<file path="src/rtl/conv_layer_sequencer_pkg.sv">
// Shared definitions for the convolution layer sequencer.
//   - default parameter values for the table geometry and watchdog width
//   - seq_state_e: 3-bit FSM encoding, also exported on the dbg_state port
package conv_layer_sequencer_pkg;

  localparam int NUM_LAYERS_DEF = 4;
  localparam int LAYER_W_DEF    = 2;
  localparam int WGT_ADDR_W_DEF = 16;
  localparam int WGT_LEN_W_DEF  = 12;
  localparam int TIMEOUT_W_DEF  = 16;

  typedef enum logic [2:0] {
    S_IDLE      = 3'd0,
    S_LOAD_REQ  = 3'd1,
    S_CONV_GO   = 3'd2,
    S_CONV_WAIT = 3'd3,
    S_SWAP      = 3'd4,
    S_FIN       = 3'd5,
    S_ERR       = 3'd6
  } seq_state_e;

endpackage

</file>
<file path="src/rtl/conv_layer_sequencer_cfg_table.sv">
// Per-layer descriptor register file: NUM_LAYERS entries of {weight base, weight length}.
// Ports:
//   clk1, rst_n          clock, async active-low reset (clears every entry)
//   i_we, i_busy         write strobe; a write is dropped while i_busy is high
//   i_wr_idx             slot written
//   i_wgt_base/i_wgt_len write data
//   i_rd_idx             slot read (asynchronous read)
//   o_rd_base/o_rd_len   read data
module conv_layer_sequencer_cfg_table #(
  parameter int NUM_LAYERS = 4,
  parameter int LAYER_W    = 2,
  parameter int WGT_ADDR_W = 16,
  parameter int WGT_LEN_W  = 12
) (
  input  logic                  clk1,
  input  logic                  rst_n,
  input  logic                  i_we,
  input  logic                  i_busy,
  input  logic [LAYER_W-1:0]    i_wr_idx,
  input  logic [WGT_ADDR_W-1:0] i_wgt_base,
  input  logic [WGT_LEN_W-1:0]  i_wgt_len,
  input  logic [LAYER_W-1:0]    i_rd_idx,
  output logic [WGT_ADDR_W-1:0] o_rd_base,
  output logic [WGT_LEN_W-1:0]  o_rd_len
);

  logic [WGT_ADDR_W-1:0] r_base [NUM_LAYERS];
  logic [WGT_LEN_W-1:0]  r_len  [NUM_LAYERS];

  always_ff @(posedge clk1 or negedge rst_n) begin
    if (!rst_n) begin
      for (int i = 0; i < NUM_LAYERS; i++) begin
        r_base[i] <= '0;
        r_len[i]  <= '0;
      end
    end else if (i_we && !i_busy) begin
      r_base[i_wr_idx] <= i_wgt_base;
      r_len[i_wr_idx]  <= i_wgt_len;
    end
  end

  assign o_rd_base = r_base[i_rd_idx];
  assign o_rd_len  = r_len[i_rd_idx];

endmodule

</file>
<file path="src/rtl/conv_layer_sequencer.sv">
// Convolution layer sequencer: walks the descriptor table one layer at a time.
// Per layer: hold wgt_req until wgt_ack, pulse start_conv, wait for a rising edge of
// end_conv (guarded by a watchdog), then flip buf_sel. done pulses after the last layer.
// Ports:
//   clk1, rst_n                        clock, async active-low reset
//   start, cfg_nlayers                 run request and layer count (captured on start)
//   cfg_we/cfg_idx/cfg_wgt_base/len    descriptor writes, dropped while busy
//   wgt_req/wgt_addr/wgt_len, wgt_ack  weight loader handshake
//   start_conv, end_conv               conv controller handshake
//   buf_sel, layer_idx                 ping-pong select and current layer
//   busy, done, err                    status (err is sticky until the next accepted start)
//   dbg_state                          current FSM state
// Handshake: wgt_req rises and stays high until wgt_ack is seen in LOAD_REQ (an ack in
// the very first request cycle counts); acks in any other state are ignored. start_conv
// is a single-cycle pulse; only a 0->1 transition of end_conv completes a layer.
module conv_layer_sequencer
  import conv_layer_sequencer_pkg::*;
#(
  parameter int NUM_LAYERS = NUM_LAYERS_DEF,
  parameter int LAYER_W    = LAYER_W_DEF,
  parameter int WGT_ADDR_W = WGT_ADDR_W_DEF,
  parameter int WGT_LEN_W  = WGT_LEN_W_DEF,
  parameter int TIMEOUT_W  = TIMEOUT_W_DEF
) (
  input  logic                  clk1,
  input  logic                  rst_n,
  input  logic                  start,
  input  logic                  cfg_we,
  input  logic [LAYER_W-1:0]    cfg_idx,
  input  logic [WGT_ADDR_W-1:0] cfg_wgt_base,
  input  logic [WGT_LEN_W-1:0]  cfg_wgt_len,
  input  logic [LAYER_W:0]      cfg_nlayers,
  output logic                  wgt_req,
  output logic [WGT_ADDR_W-1:0] wgt_addr,
  output logic [WGT_LEN_W-1:0]  wgt_len,
  input  logic                  wgt_ack,
  output logic                  start_conv,
  input  logic                  end_conv,
  output logic                  buf_sel,
  output logic [LAYER_W-1:0]    layer_idx,
  output logic                  busy,
  output logic                  done,
  output logic                  err,
  output seq_state_e            dbg_state
);

  localparam logic [LAYER_W:0]     MAX_LAYERS = (LAYER_W+1)'(NUM_LAYERS);
  // Leaving CONV_WAIT on this count means the counter reaches all-ones on that edge.
  localparam logic [TIMEOUT_W-1:0] WDOG_LAST  = {TIMEOUT_W{1'b1}} - 1'b1;

  seq_state_e             r_state;
  logic                   r_wgt_req;
  logic                   r_start_conv;
  logic                   r_buf_sel;
  logic                   r_busy;
  logic                   r_done;
  logic                   r_err;
  logic                   r_end_q;
  logic [LAYER_W-1:0]     r_layer_idx;
  logic [LAYER_W:0]       r_nlayers;
  logic [TIMEOUT_W-1:0]   r_wdog;

  logic                   w_end_rise;
  logic                   w_last_layer;
  logic [LAYER_W:0]       w_nlayers_clamped;
  logic [WGT_ADDR_W-1:0]  w_tbl_base;
  logic [WGT_LEN_W-1:0]   w_tbl_len;

  conv_layer_sequencer_cfg_table #(
    .NUM_LAYERS (NUM_LAYERS),
    .LAYER_W    (LAYER_W),
    .WGT_ADDR_W (WGT_ADDR_W),
    .WGT_LEN_W  (WGT_LEN_W)
  ) u_cfg_table (
    .clk1       (clk1),
    .rst_n      (rst_n),
    .i_we       (cfg_we),
    .i_busy     (r_busy),
    .i_wr_idx   (cfg_idx),
    .i_wgt_base (cfg_wgt_base),
    .i_wgt_len  (cfg_wgt_len),
    .i_rd_idx   (r_layer_idx),
    .o_rd_base  (w_tbl_base),
    .o_rd_len   (w_tbl_len)
  );

  assign w_end_rise        = end_conv & ~r_end_q;
  assign w_nlayers_clamped = (cfg_nlayers > MAX_LAYERS) ? MAX_LAYERS : cfg_nlayers;
  assign w_last_layer      = (({1'b0, r_layer_idx} + 1'b1) == r_nlayers);

  // end_q follows end_conv in every state so a level left high from the previous
  // layer can never look like a fresh completion.
  always_ff @(posedge clk1 or negedge rst_n) begin
    if (!rst_n) r_end_q <= 1'b0;
    else        r_end_q <= end_conv;
  end

  always_ff @(posedge clk1 or negedge rst_n) begin
    if (!rst_n) begin
      r_state      <= S_IDLE;
      r_wgt_req    <= 1'b0;
      r_start_conv <= 1'b0;
      r_buf_sel    <= 1'b0;
      r_busy       <= 1'b0;
      r_done       <= 1'b0;
      r_err        <= 1'b0;
      r_layer_idx  <= '0;
      r_nlayers    <= '0;
      r_wdog       <= '0;
    end else begin
      r_start_conv <= 1'b0;
      r_done       <= 1'b0;
      case (r_state)
        S_IDLE, S_ERR: begin
          if (start) begin
            r_err       <= 1'b0;
            r_layer_idx <= '0;
            r_buf_sel   <= 1'b0;
            r_nlayers   <= w_nlayers_clamped;
            r_busy      <= 1'b1;
            if (w_nlayers_clamped == '0) begin
              r_state <= S_FIN;
            end else begin
              r_wgt_req <= 1'b1;
              r_state   <= S_LOAD_REQ;
            end
          end
        end
        S_LOAD_REQ: begin
          if (wgt_ack) begin
            r_wgt_req    <= 1'b0;
            r_start_conv <= 1'b1;
            r_state      <= S_CONV_GO;
          end
        end
        S_CONV_GO: begin
          r_wdog  <= '0;
          r_state <= S_CONV_WAIT;
        end
        S_CONV_WAIT: begin
          if (w_end_rise) begin
            r_state <= S_SWAP;
          end else begin
            r_wdog <= r_wdog + 1'b1;
            if (r_wdog == WDOG_LAST) begin
              r_err   <= 1'b1;
              r_busy  <= 1'b0;
              r_state <= S_ERR;
            end
          end
        end
        S_SWAP: begin
          r_buf_sel <= ~r_buf_sel;
          if (w_last_layer) begin
            r_state <= S_FIN;
          end else begin
            r_layer_idx <= r_layer_idx + 1'b1;
            r_wgt_req   <= 1'b1;
            r_state     <= S_LOAD_REQ;
          end
        end
        S_FIN: begin
          // done is raised on the way out of FIN so the FIN cycle itself is still busy.
          r_done  <= 1'b1;
          r_busy  <= 1'b0;
          r_state <= S_IDLE;
        end
        default: begin
          r_wgt_req <= 1'b0;
          r_busy    <= 1'b0;
          r_state   <= S_IDLE;
        end
      endcase
    end
  end

  assign wgt_req    = r_wgt_req;
  assign wgt_addr   = r_wgt_req ? w_tbl_base : '0;
  assign wgt_len    = r_wgt_req ? w_tbl_len  : '0;
  assign start_conv = r_start_conv;
  assign buf_sel    = r_buf_sel;
  assign layer_idx  = r_layer_idx;
  assign busy       = r_busy;
  assign done       = r_done;
  assign err        = r_err;
  assign dbg_state  = r_state;

endmodule

</file>
<file path="config.mk">
export PLATFORM = asap7
export DESIGN_NAME = conv_layer_sequencer
export DESIGN_NICKNAME = d
export VERILOG_FILES = /design/src/rtl/conv_layer_sequencer_pkg.sv /design/src/rtl/conv_layer_sequencer_cfg_table.sv /design/src/rtl/conv_layer_sequencer.sv
export SDC_FILE = /design/constraint.sdc
export NUM_CORES = 1
export LEC_CHECK = 0
export ABC_CLOCK_PERIOD_IN_PS = 710
export BUFFER_PORTS_ARGS = -buffer_cell BUFx2_ASAP7_75t_R
export CAP_MARGIN = 30
export CORE_AREA = 2 2 17.8 18
export CORNER = TC
export CTS_BUF_LIST = BUFx8_ASAP7_75t_R
export DETAILED_ROUTE_END_ITERATION = 10
export DIE_AREA = 0 0 19.8 20
export GPL_ROUTABILITY_DRIVEN = 0
export MAX_ROUTING_LAYER = M5
export PLACE_DENSITY = 0.7
export SETUP_SLACK_MARGIN = 10.0
export SYNTH_ARGS = -nofsm -noshare
export SYNTH_HDL_FRONTEND = slang
export SYNTH_HIERARCHICAL = 1
export SYNTH_MINIMUM_KEEP_SIZE = 0
export SYNTH_SLANG_ARGS = --single-unit
</file>
<file path="constraint.sdc">
# times in ps, capacitances in fF
create_clock -name clk1 -period 710 [get_ports clk1]
set_input_delay 142 -clock clk1 [delete_from_list [all_inputs] [get_ports clk1]]
set_output_delay 142 -clock clk1 [all_outputs]
set_load 0.5 [all_outputs]
</file>
* Word-level counts from Yosys, hierarchy flattened
Index checks and enable logic that the tools add are counted. W data, S select, Z words.
Word-level totals: bits in registers 143, output and inout bits 39, logic and storage cells 111
Cells by class: add/sub/neg operators 3, magnitude comparators 4, equality and inequality tests 15, multiplexer cells 44, bitwise operators 7, reduce and logical (&&, ||, !) cells 19
Operator list (number):
- $mux W16 | 5
- $bwmux W64 | 1
- $bwmux W48 | 1
- $mux W12 | 4
- $bmux W16 S2 | 1
- $demux W16 S2 | 1
- $pmux W16 S2 | 1
- $bmux W12 S2 | 1
- $demux W12 S2 | 1
- $mux W3 | 7
- $add A16 B1 Y16 const B | 1
- $eq A16 B16 Y1 const B | 1
- $pmux W3 S5 | 1
- $mux W1 | 13
- $ne A2 B2 Y1 const B | 6
- $eq A3 B3 Y1 const B | 3
- $reduce_and A4 Y1 | 2
- $eq A3 B2 Y1 const B | 2
- $ge A3 B3 Y1 const B | 2
- $logic_not A3 Y1 | 2
- $not A2 Y3 | 2
- $reduce_and A2 Y1 | 3
- $reduce_and A3 Y1 | 2
- $reduce_bool A2 Y1 | 3
- other kinds (19) | 26

* Depth between registers and ports, before layout
Gate-level depths: netlist (run 1).
depth in word-level cells 6, depth in mapped cells 7, gate-level depth less buffers 5

* Modules after synthesis
The synthesis (run 1) kept the hierarchy.
By module, submodules not included:
- conv_layer_sequencer_cfg_table | instances 1, cells an instance 675, area each 92.802 um^2, sequential area each 42.457 um^2
- conv_layer_sequencer | instances 1, cells an instance 210, area each 29.641 um^2, sequential area each 11.751 um^2

* Worst setup path before layout (run 1)
OpenSTA, ideal clock, no wires.
kind register to output, start reg r_layer_idx[1] (netlist: layer_idx[1]), end out wgt_addr[10], arrival time 236.6 ps, required time 568.0 ps, setup slack 331.4 ps, stages on the path, launching flop included 8, cells stage by stage DFFASRHQNx1 -> INVx1 -> BUFx3 -> BUFx4f -> NOR2x1 -> AO21x1 -> AO21x1 -> AND2x2
On the way: longest elaborated chain between the ends 5
RTL lines:
- from (decl) | line conv_layer_sequencer.sv:59 | logic [LAYER_W-1:0] r_layer_idx;
- from (signal assigned) | line conv_layer_sequencer.sv:157 | r_layer_idx <= r_layer_idx + 1'b1;
- $not A2 Y3 (implied by the code) | line conv_layer_sequencer_cfg_table.sv:42 | assign o_rd_base = r_base[i_rd_idx];
- $bmux W16 S2 | line conv_layer_sequencer_cfg_table.sv:42
- $mux W16 (implied by the code) (2 in series) | line conv_layer_sequencer_cfg_table.sv:42
- via w_tbl_base[10] | line conv_layer_sequencer.sv:66 | logic [WGT_ADDR_W-1:0] w_tbl_base;
- $mux W16 | line conv_layer_sequencer.sv:178 | assign wgt_addr = r_wgt_req ? w_tbl_base : '0;
- to (decl) | line conv_layer_sequencer.sv:34 | output logic [WGT_ADDR_W-1:0] wgt_addr,
The timed path passes the listed nets, and every way through them passes these cells. The select of a mux whose other input is x is not followed.

* Worst setup path in the final report (run 1)
start reg r_layer_idx[0] (netlist: layer_idx[0]), end out wgt_addr[0]
Same word-level chain as after synthesis.

==> metrics.md, run 1 <==
| Metric | Value |
|---|---|
| Status | `complete, no violations` |
| Num CTS Buffers | `17` |
| Final WL | `2708 um` |
| HPWL after detailed placement | `1569 um` |
| Port Buffer Count | `77` |
| Chip width | `slightly below 20 um` |
| Placed cell area | `~130 um^2` |
| Number of max-cap violations | `0` |
| First-pass GRT wire length | `approximately 4200 um` |
| Initial Util | `between 40% and 50%` |
| Via count | `about 9.1k` |
| CP Data Arrival Time | `approximately 460 ps` |
| Dpl ws | `174.1 ps` |
| PnR worst setup slack | `about 110 ps` |
| Req. time, crit path | `568 ps` |
| Tot GR Track Use | `a little over a tenth` |
| Critical Path Source Type | `register` |
| Netlist Area Pre-Place | `roughly 120 um^2` |
| Worst R2R Path Depth | `5` |
| Routed length on M3 | `1303 um` |
| Final Util | `54.81%` |
| Max Fclk | `1654 MHz` |
| N_diodes | `0` |
| Hold endpoint | `busy` |
| Power density over cell area | `around 8600 nW/um^2` |
| Pin count of the biggest net entering global routing | `about 110` |
| Max H-tree Level | `4` |
| FF-to-FF Start | `busy` |
| Num ports | `78` |
| Worst vdd ir | `about 2400 uV` |
| Crit. End Element | `output pin` |
| Cell accounting for the most synthesized area | `DFFASRHQNx1` |
| #FFs+latches synth | `roughly 140` |
| Async SR Flop Fraction | `100.0%` |
| Number of global-route vias before repair | `around 8.0k` |
| CTS tree | `done` |
| Primary FF master, synth | `DFFASRHQNx1` |
| # hold bufs at CTS | `0` |
| Layout cell share with drive strength beyond 1 | `between 30% and 40%` |
| WL M4 | `295 um` |
| Synth unique cells | `38` |
| Reg2reg end | `u_cfg_table/r_len[38]` |
| Hold Crit Class | `reg2reg` |
| Fin. Hold Viols | `0` |
| Nets | `1081` |
| Register area share after synthesis | `roughly 44%` |
| Post-CTS resize count | `0` |
| Clock slew at reported path FFs | `17 ps` |
| R2R Setup Slk | `roughly 360 ps` |
| Critical path class | `reg2out` |
| Final Cell Area | `around 130 um^2` |
| Switching Share | `a little under two fifths` |
| Hold path cells | `1` |
| Clk pwr share | `17.3%` |
| Routed Antenna Nets | `0` |
| CTS max path bufs | `2` |
| Synth top cells by count | `143 x DFFASRHQNx1, 130 x INVx1, 85 x AND5x1, 76 x AO21x1, 71 x AO21x2` |
| Die Y | `about 20 um` |
| Worst hold start | `busy` |
| CTS Root Cell | `BUFx8` |
| Grt total ovfl | `0` |
| WL M2 | `around 1000 um` |
| Post-CTS setup buffers | `0` |
| Syn Area/Cell | `0.1384 um^2` |
| Max Transition Viols Final | `0` |
| Count leader, synth | `DFFASRHQNx1` |
| RSZ-0062 raised after global routing | `false` |
| Drt wl/cell | `2.313 um` |
| Number of DRC markers in iteration 0 | `around 290` |
| Final setup skew | `about 4 ps` |
| Setup violations, final | `0` |
| Worst-Margin Slew | `about 240 ps` |
| Clock sinks | `approximately 140` |
| Tmin final | `between 600 and 700 ps` |
| Num rows | `58` |
| Synth top area cells | `DFFASRHQNx1 44%, AND5x1 8.1%, AO21x2 5.9%` |
| Pre-antenna DRT Iters | `4` |
| Area Overhead vs Synth | `10.16%` |
| Max_slew headroom | `between 20% and 30%` |
| Setup_tns | `0 ps` |
| Period utilization | `roughly 85%` |
| Yosys warns | `33` |
| Core area | `roughly 250 um^2` |
| Via density | `~7.7` |
| CP Max Fanout | `30` |
| Leakage power | `~88 nW` |
| Net switching power | `about 0.00043 W` |
| Seq pwr share | `34.3%` |
| Syn Inst Count | `between 800 and 900` |
| Die area | `slightly below 400 um^2` |
| Worst skew pair latency | `between 60 and 70 ps` |
| Int Pwr | `0.0007241 W` |
| Logic pwr share | `48.4%` |
| Residual DRC | `0` |
| Post-synth top area share | `between 40 and 50%` |
==> through the flow <==
stage / instances / hold slack, ps / total power, W
6_report: 1171 / 58.16 / 0.001155
5_1_grt: 1171 / 60.13 / 0.001197
4_1_cts: 1171 / 57.79 / 0.001157
3_5_place_dp: 1139 / 58.27 / 0.0009594
3_3_place_gp: 1139 / 59.07 / 0.0009566
2_1_floorplan: 1026 / 55.21 / 0.0008780
==> sequential cells by signal, indices dropped and copies added (netlist names) <==
name                cells
u_cfg_table/r_base     64
u_cfg_table/r_len      48
r_wdog                 16
dbg_state               3
r_nlayers               3
layer_idx               2
buf_sel                 1
busy                    1
done                    1
err                     1
r_end_q                 1
start_conv              1
wgt_req                 1
==> per-layer routing <==
metal | GRT usage (%) | share of wire, %
M2 | 19.27 | 38
M3 | 15.69 | 48
M4 | 2.220 | 11
M5 | 2.342 | 3.4
M6 | - | 0
M7 | - | 0
==> kinds of logic after synthesis <==
kind of cell	Yosys count	synth area share (%)
AND/OR/NAND/NOR	269	22.49
AO/OA/AOI/OAI	230	19.28
buffers and inverters	225	11.79
flip-flops	143	44.27
XOR/XNOR	16	2.096
other	2	0.07145
==> layout by cell type, fill, tap and decap left out, types with 2 or more instances in the layout <==
master	synthesis	layout
AND2x2	39	39
AND2x4	3	3
AND3x1	8	8
AND4x1	3	3
AND5x1	85	85
AO21x1	76	76
AO21x2	71	71
AO31x2	2	2
AOI21x1	3	3
BUFx2	51	76
BUFx3	21	7
BUFx6f	9	2
BUFx8	0	18
DFFASRHQNx1	143	143
INVx1	130	129
INVx2	5	6
INVx3	1	3
INVx4	0	4
INVx5	0	5
INVx6	0	2
NAND2x1	32	32
NOR2x1	34	34
NOR3x1	2	2
OA211x2	32	32
OA21x2	32	32
OAI21x1	8	8
OR2x2	5	5
OR3x1	13	13
OR4x1	13	13
OR5x1	31	31
TIEHIx1	2	143
XNOR2x2	4	4
XOR2x2	12	12
==> critical path, cell delays in order, from the launching register on <==
cell	delay, ps
DFFASRHQNx1	88
INVx1	18
BUFx3	48
INVx1	91
OA211x2	81
AO21x1	24
AND2x2	19
BUFx2	20
==> how the worst max path moves through the flow <==
stage | start | to | slack [ps] | cells past startpoint
6_report | layer_idx[0] | wgt_addr[0] | 105 | 7
5_1_grt | layer_idx[0] | wgt_addr[0] | 82 | 7
4_1_cts | layer_idx[0] | wgt_addr[15] | 103 | 7
3_5_place_dp | layer_idx[0] | wgt_addr[1] | 174 | 7
3_3_place_gp | layer_idx[0] | wgt_addr[15] | 178 | 7
2_1_floorplan | layer_idx[1] | wgt_addr[10] | 331 | 7
==> power by group through the flow <==
| stage | clock, W | sequential (W) | combinational (W) |
|---|---|---|---|
| finish | 0.000200 | 0.000396 | 0.000559 |
| CTS | 0.000200 | 0.000396 | 0.000561 |
| detailed placement | 0 | 0.000401 | 0.000558 |
| global route | 0.000207 | 0.000401 | 0.000588 |
| floorplan | 0 | 0.000384 | 0.000494 |
| global placement | 0 | 0.000401 | 0.000556 |
==> final cells by class <==
| class | count | area, um^2 |
|---|---|---|
| multi-input combinational | 515 | 53.71 |
| inverter | 136 | 6.080 |
| sequential | 143 | 54.21 |
| tie | 143 | 6.255 |
| fill | 1345 | 111.2 |
| clock inverter | 14 | 1.545 |
| clock buffer | 18 | 3.149 |
| timing repair buffer | 86 | 6.546 |
| tap | 116 | 3.383 |
Note: power is estimated with default switching activity, not from simulation.
==> run 2, diff against run 1 <==
--- a/config.mk
+++ b/config.mk
@@ -8,15 +8,16 @@
 export ABC_CLOCK_PERIOD_IN_PS = 710
 export BUFFER_PORTS_ARGS = -buffer_cell BUFx2_ASAP7_75t_R
 export CAP_MARGIN = 30
-export CORE_AREA = 2 2 17.8 18
+export CORE_AREA = 2 2 15.9 16.1
 export CORNER = TC
 export CTS_BUF_LIST = BUFx8_ASAP7_75t_R
 export DETAILED_ROUTE_END_ITERATION = 10
-export DIE_AREA = 0 0 19.8 20
+export DIE_AREA = 0 0 17.9 18.1
 export GPL_ROUTABILITY_DRIVEN = 0
 export MAX_ROUTING_LAYER = M5
-export PLACE_DENSITY = 0.7
+export PLACE_DENSITY = 0.86
 export SETUP_SLACK_MARGIN = 10.0
+export SLEW_MARGIN = 20
 export SYNTH_ARGS = -nofsm -noshare
 export SYNTH_HDL_FRONTEND = slang
 export SYNTH_HIERARCHICAL = 1
==> run 2 against run 1 <==
Against the previous run:
- sequential share of layout area is 0.091 points lower
- cell count is 1.1% lower
- combinational power hardly changed
- critical path depth stayed put
- maximum frequency is 10% higher
- clock-buffer cell count is 4 higher
- worst hold slack worse by 0.62 ps
- via count hardly changed
- register-to-register slack better by 6 ps
- critical endpoint is now wgt_addr[11]
==> metrics.md, run 2 (synthesis results as in run 1) <==
| Metric | Value |
|---|---|
| Status | `complete, no violations` |
| First-pass GRT wire length | `4095 um (-2.7%)` |
| Cell family with most CP delay | `buffers and inverters` |
| Die area | `324.0 um^2 (-18%)` |
| Max incr delay on CP | `81 ps (-10 ps)` |
| Final Cell Area | `135.2 um^2 (+0.23%)` |
| N_diodes | `0 (unchanged)` |
| Max Transition Viols Final | `0 (unchanged)` |
| Setup violations, final | `0 (unchanged)` |
| Commonest non-fill, non-tap cells in the layout | `143 x DFFASRHQNx1, 143 x TIEHIx1, 129 x INVx1` |
| Setup_tns | `0 ps (unchanged)` |
| CTS max path bufs | `2 (unchanged)` |
| Num ports | `78 (unchanged)` |
| Number of max-cap violations | `0 (unchanged)` |
| Max Fclk | `1820 MHz (+10%)` |
| M2 GRT Util | `22.26% (+3.0 points)` |
| CTS Root Cell | `BUFx8` |
| Initial Util | `64.32% (+15 points)` |
| Leakage power | `89.40 nW (+1.7%)` |
| CP Cell Sequence | `INVx3 > BUFx10 > NAND2x1 > OA211x2 > AO21x1 > AND2x2 > BUFx2` |
| Max_slew headroom | `26.07% (+1.5 points)` |
| HPWL after detailed placement | `1523 um (-2.9%)` |
| Post-CTS setup buffers | `0 (unchanged)` |
| Period utilization | `77.38% (-7.8 points)` |
| Worst hold start | `busy` |
| Critical Path Source Type | `register` |
| Global routing's busiest layer | `M2` |
| Crit. End Element | `output pin` |
| Die Y | `18.10 um (-9.5%)` |
| RSZ-0062 raised after global routing | `false` |
| Num CTS Buffers | `17 (unchanged)` |
| Routed Antenna Nets | `0 (unchanged)` |
| Worst vdd ir | `2726 uV (+15%)` |
| Max H-tree Level | `4 (unchanged)` |
| Post-CTS resize count | `0 (unchanged)` |
| Final WL | `2590 um (-4.4%)` |
| Nets | `1082 (+0.093%)` |
| Max FFs per register | `64 (unchanged)` |
| FF-to-FF Start | `dbg_state[2]` |
| CTS tree | `done` |
| Final setup skew | `4.710 ps (+0.6923 ps)` |
| Overall power | `0.001155 W (about the same)` |
| Fin. Hold Viols | `0 (unchanged)` |
| Critical path startpoint | `layer_idx[1]` |
| Chip width | `17.90 um (-9.6%)` |
| Clock sinks | `143 (unchanged)` |
| Tmin final | `549.4 ps (-55.14 ps)` |
| Worst hold slack | `57.54 ps (-0.6216 ps)` |
| Layout cell share with drive strength beyond 1 | `30.97% (+0.065 points)` |
| Critical-path top delay cell | `DFFASRHQNx1` |
| Number of DRC markers in iteration 0 | `266 (-6.7%)` |
| Grt total ovfl | `0 (unchanged)` |
| Core area | `190.4 um^2 (-23%)` |
| Clock slew at reported path FFs | `16 ps (about the same)` |
| Largest Register | `u_cfg_table/r_base` |
| Biggest regs | `u_cfg_table/r_base x64, u_cfg_table/r_len x48, r_wdog x16` |
| Placed cell area | `129.7 um^2 (-0.34%)` |
| Via density | `7.814 (+1.1%)` |
| Req. time, crit path | `568 ps (about the same)` |
| WP buf/inv | `3 (-1)` |
| M4 global-route usage | `3.065% (+0.85 points)` |
| Area Overhead vs Synth | `10.41%` |
| CP Data Arrival Time | `407 ps (-55 ps)` |
| Critical path class | `reg2out` |
| M3 usage | `19.11% (+3.4 points)` |
| Via count | `9049 (-0.022%)` |
| # hold bufs at CTS | `0 (unchanged)` |
| Tot GR Track Use | `12.46% (+2.0 points)` |
| Worst-Margin Slew | `236.6 ps (-4.757 ps)` |
| Drt wl/cell | `2.237 um (-3.3%)` |
| Power density over cell area | `8545 nW/um^2 (-0.17%)` |
| Worst skew pair latency | `64 ps (about the same)` |
| CP Max Fanout | `84 (+180%)` |
| Pin count of the biggest net entering global routing | `91 (-15%)` |
| Number of global-route vias before repair | `8144 (+2.1%)` |
| Final Util | `71.02% (+16 points)` |
| Pre-antenna DRT Iters | `4 (unchanged)` |
| Port Buffer Count | `77 (unchanged)` |
| Hold Crit Class | `reg2reg` |
| Num rows | `51 (-12%)` |
| Residual DRC | `0 (unchanged)` |
[run 2: routing by layer]
layer / part of all wire (%) / routed length [um]
M7: 0 / 0
M6: 0 / 0
M5: 2.5 / 64
M4: 15 / 378
M3: 50 / 1292
M2: 33 / 854
[run 2: cell type report]
type                       instances  area [um^2]
fill                             970        55.17
sequential                       143        54.21
multi-input combinational        515        53.71
timing repair buffer              87        7.392
tie                              143        6.255
inverter                         136        6.080
clock buffer                      22        3.849
tap                              102        2.974
clock inverter                    10       0.7144
[run 2: worst paths after layout]
kind                       slack, ps  cells after the start                     end
max                              161                      7            wgt_addr[11]
min                               58                      1                    busy
max reg2reg                      366                      5               r_wdog[7]
min reg2reg                       58                      1                    busy
max in group asynchronous        511                      3  u_cfg_table/r_base[13]
min in group asynchronous         72                      1    u_cfg_table/r_len[3]
[run 2: worst reg2reg max path, stage delays in order, from the launching register on]
cell         delay, ps
DFFASRHQNx1        106
INVx2               44
AO211x2             56
OR5x1               61
XOR2x2              38
AND2x2              19
[run 2: power by group]
group	internal [W]	leakage (nW)	switching, W	total [W]
clock	0.000109	5.99	0.0000902	0.000199
sequential	0.000336	24.1	0.0000614	0.000397
combinational	0.000293	59.3	0.000266	0.000559
total	0.000738	89.4	0.000418	0.00116
[run 2: stage by stage]
stage          instances  setup WS [ps]
2_1_floorplan       1026          331.4
3_3_place_gp        1124          238.7
3_5_place_dp        1124          238.2
4_1_cts             1156          168.7
5_1_grt             1158          147.8
6_report            1158          160.6
==> run 3, diff against run 2 <==
--- a/config.mk
+++ b/config.mk
@@ -5,17 +5,18 @@
 export SDC_FILE = /design/constraint.sdc
 export NUM_CORES = 1
 export LEC_CHECK = 0
-export ABC_CLOCK_PERIOD_IN_PS = 710
+export ABC_AREA = 1
+export ABC_CLOCK_PERIOD_IN_PS = 520
 export BUFFER_PORTS_ARGS = -buffer_cell BUFx2_ASAP7_75t_R
 export CAP_MARGIN = 30
-export CORE_AREA = 2 2 15.9 16.1
+export CORE_AREA = 2 2 17.7 17.9
 export CORNER = TC
 export CTS_BUF_LIST = BUFx8_ASAP7_75t_R
 export DETAILED_ROUTE_END_ITERATION = 10
-export DIE_AREA = 0 0 17.9 18.1
+export DIE_AREA = 0 0 19.7 19.9
 export GPL_ROUTABILITY_DRIVEN = 0
 export MAX_ROUTING_LAYER = M5
-export PLACE_DENSITY = 0.86
+export PLACE_DENSITY = 0.84
 export SETUP_SLACK_MARGIN = 10.0
 export SLEW_MARGIN = 20
 export SYNTH_ARGS = -nofsm -noshare
==> constraint.sdc (replaced) <==
# times in ps, capacitances in fF
create_clock -name clk1 -period 520 [get_ports clk1]
set_input_delay 104 -clock clk1 [delete_from_list [all_inputs] [get_ports clk1]]
set_output_delay 104 -clock clk1 [all_outputs]
set_load 0.5 [all_outputs]
==> run 3 against run 2 <==
Against the previous run:
- total power increased by 43%
- synthesized cell count rose by 19%
- non-clock buffer count up 5
- cell count rose by 18%
- sequential power grew 42%
- synthesized area is 25% higher
- largest power group unchanged
==> metrics.md, run 3 <==
| Metric | Value |
|---|---|
| Status | `complete, no violations` |
| Commonest non-fill, non-tap cell in the layout | `OAI21x1` |
| Drt wl/cell | `2.083 um (-6.9%)` |
| Clock sinks | `143 (unchanged)` |
| Biggest regs | `u_cfg_table/r_base x64, u_cfg_table/r_len x48, r_wdog x16` |
| Max FFs per register | `64 (unchanged)` |
| Syn Inst Count | `1057 (+19%)` |
| M2 GRT Util | `20.39% (-1.9 points)` |
| Worst vdd ir | `4407 uV (+62%)` |
| Post-CTS setup buffers | `0 (unchanged)` |
| Routed Antenna Nets | `0 (unchanged)` |
| RSZ-0062 raised after global routing | `false` |
| Pre-antenna DRT Iters | `4 (unchanged)` |
| Net switching power | `0.0007460 W (+79%)` |
| Num ports | `78 (unchanged)` |
| Int Pwr | `0.0009052 W (+23%)` |
| CP Cell Sequence | `INVx3 > BUFx6f > OAI21x1 > AOI21x1 > NOR2x1 > AND2x2 > BUFx2` |
| Logic pwr share | `50.4% (+2.0 points)` |
| Global routing's busiest layer | `M2` |
| Residual DRC | `0 (unchanged)` |
| Tot GR Track Use | `11.92% (-0.54 points)` |
| CTS Root Cell | `BUFx8` |
| Syn Area/Cell | `0.1447 um^2 (+4.6%)` |
| Commonest non-fill, non-tap cells in the layout | `182 x OAI21x1, 143 x DFFASRHQNx1, 143 x TIEHIx1` |
| M4 global-route usage | `2.643% (-0.42 points)` |
| # hold bufs at CTS | `0 (unchanged)` |
| HPWL after detailed placement | `1888 um (+24%)` |
| Largest Register | `u_cfg_table/r_base` |
| Hold Crit Class | `in2reg` |
| Tmin final | `462.2 ps` |
| Max_slew headroom | `15.46% (-11 points)` |
| Synth unique cells | `39 (+2.6%)` |
| Post-synth top area share | `35.44% (-8.8 points)` |
| Setup_tns | `0 ps (unchanged)` |
| Yosys warns | `33 (unchanged)` |
| R2R Setup Slk | `195 ps (-172 ps)` |
| Core area | `244.4 um^2 (+28%)` |
| Dpl ws | `132.9 ps (-105.3 ps)` |
| Number of max-cap violations | `0 (unchanged)` |
| Reg2reg end | `u_cfg_table/r_len[19]` |
| Seq pwr share | `34.1% (-0.3 points)` |
| Via count | `9506 (+5.1%)` |
| Leakage power | `104.1 nW (+16%)` |
| #FFs+latches synth | `143 (unchanged)` |
| Synth top cells by count | `182 x OAI21x1, 143 x DFFASRHQNx1, 143 x INVx1, 115 x NOR2x1, 110 x NAND2x1` |
| Number of DRC markers in iteration 0 | `254 (-4.5%)` |
| Initial Util | `62.58% (-1.7 points)` |
| Setup violations, final | `0 (unchanged)` |
| Post-CTS resize count | `0 (unchanged)` |
| N_diodes | `0 (unchanged)` |
| Async SR Flop Fraction | `100.0% (unchanged)` |
| Critical-path top delay cell | `DFFASRHQNx1` |
| Cell accounting for the most synthesized area | `DFFASRHQNx1` |
| Worst-Margin Slew | `270.5 ps (+33.93 ps)` |
| Layout cell share with drive strength beyond 1 | `20.88% (-10 points)` |
| M3 usage | `19.45% (+0.34 points)` |
| Req. time, crit path | `416 ps (-152 ps)` |
| Chip width | `19.70 um (+10%)` |
| CTS tree | `done` |
| Count leader, synth | `OAI21x1` |
| Nets | `1281 (+18%)` |
| Hold path cells | `1 (unchanged)` |
| Critical path class | `reg2out` |
| Switching Share | `45.17% (+9.0 points)` |
| Synth top area cells | `DFFASRHQNx1 35%, OAI21x1 14%, NAND3x1 9.4%` |
| Die area | `392.0 um^2 (+21%)` |
| Critical Path Source Type | `register` |
| Fin. Hold Viols | `0 (unchanged)` |
| Worst hold start | `end_conv` |
| Hold endpoint | `r_end_q` |
| Period utilization | `between 80% and 90%` |
| Clock slew at reported path FFs | `17 ps (about the same)` |
| Num rows | `58 (+14%)` |
| Power density over cell area | `9946 nW/um^2 (+16%)` |
| FF-to-FF Start | `busy` |
| CP Data Arrival Time | `358 ps (-49 ps)` |
| CP Max Fanout | `63 (-25%)` |
| Port Buffer Count | `77 (unchanged)` |
| Clk pwr share | `15.5% (-1.7 points)` |
| Max H-tree Level | `4 (unchanged)` |
| Die Y | `19.90 um (+9.9%)` |
| Area Overhead vs Synth | `8.551%` |
| Pin count of the biggest net entering global routing | `113 (+24%)` |
| Crit. End Element | `output pin` |
| Max Transition Viols Final | `0 (unchanged)` |
| Final setup skew | `4.242 ps (-0.4686 ps)` |
| Final WL | `2856 um (+10%)` |
| Register area share after synthesis | `35.44% (-8.8 points)` |
| Worst skew pair latency | `63 ps (about the same)` |
| Netlist Area Pre-Place | `152.9 um^2 (+25%)` |
| Primary FF master, synth | `DFFASRHQNx1` |
| Grt total ovfl | `0 (unchanged)` |
| PnR worst setup slack | `57.85 ps (-102.8 ps)` |
| Worst R2R Path Depth | `7 (+2)` |
| Max Fclk | `about 2200 MHz` |
| First-pass GRT wire length | `4647 um (+13%)` |
| Via density | `6.934 (-11%)` |
| CTS max path bufs | `2 (unchanged)` |
| Num CTS Buffers | `17 (unchanged)` |
| Max incr delay on CP | `86 ps (+5 ps)` |
| Number of global-route vias before repair | `9013 (+11%)` |
run 3: layout make-up:
cell class | count | area, um^2
fillers | 1264 | 78.37
multi-input cells | 689 | 82.44
tie cells | 143 | 6.255
clock buffers | 17 | 2.974
clock inverters | 15 | 1.181
inverters | 156 | 7.407
repair buffers | 92 | 8.179
well taps | 116 | 3.383
flip-flops and latches | 143 | 54.21
run 3: how the worst max path moves through the flow:
| stage | start | slack (ps) | cells past startpoint | end |
|---|---|---|---|---|
| 2_1_floorplan | layer_idx[0] | 168 | 8 | wgt_addr[0] |
| 3_3_place_gp | layer_idx[1] | 138 | 7 | wgt_addr[5] |
| 3_5_place_dp | layer_idx[0] | 133 | 7 | wgt_len[1] |
| 4_1_cts | layer_idx[0] | 62 | 7 | wgt_len[1] |
| 5_1_grt | layer_idx[0] | 47 | 7 | wgt_addr[10] |
| 6_report | layer_idx[0] | 58 | 7 | wgt_len[7] |
run 3: stage by stage:
| stage | instances | utilization, % | instance area [um^2] | total power (W) | hold WS (ps) |
|---|---|---|---|---|---|
| 2_1_floorplan | 1198 | - | 159.1 | 0.001297 | 55.16 |
| 3_3_place_gp | 1338 | 66.05 | 161.4 | 0.001386 | 56.78 |
| 3_5_place_dp | 1338 | 66.05 | 161.4 | 0.001398 | 57.29 |
| 4_1_cts | 1370 | 67.75 | 165.6 | 0.001652 | 38.63 |
| 5_1_grt | 1371 | 67.93 | 166.0 | 0.001718 | 37.98 |
| 6_report | 1371 | 67.93 | 166.0 | 0.001651 | 42.22 |
run 3: logic make-up (layout without fill, tap and decap cells):
kind of cell	count (synthesis)	in the layout	share of synthesized area [%]
simple gates	449	449	35.41
compound gates	233	233	17.74
buf+inv	223	280	10.60
flops	143	143	35.44
xor+xnor	7	7	0.7436
other cells	2	143	0.05720
run 3: per-layer routing:
metal  vias to the layer above  wire [um]
M1                        3542          -
M2                        5346        987
M3                         549       1500
M4                          69        297
M5                           0         70
M6                           0          0
M7                           -          0
run 3: power groups by stage:
stage / sequential (W) / combinational, W / clock [W]
floorplan: 0.000550 / 0.000747 / 0
global placement: 0.000567 / 0.000819 / 0
detailed placement: 0.000570 / 0.000829 / 0
CTS: 0.000563 / 0.000832 / 0.000258
global route: 0.000570 / 0.000879 / 0.000268
finish: 0.000563 / 0.000833 / 0.000256
run 3: critical path: cells and delay by family, from the launching register on:
kind                   cells  cell delay, ps
AND/OR/NAND/NOR            2              35
buffers and inverters      3             110
AO/OA/AOI/OAI              2              45
flip-flops                 1              86
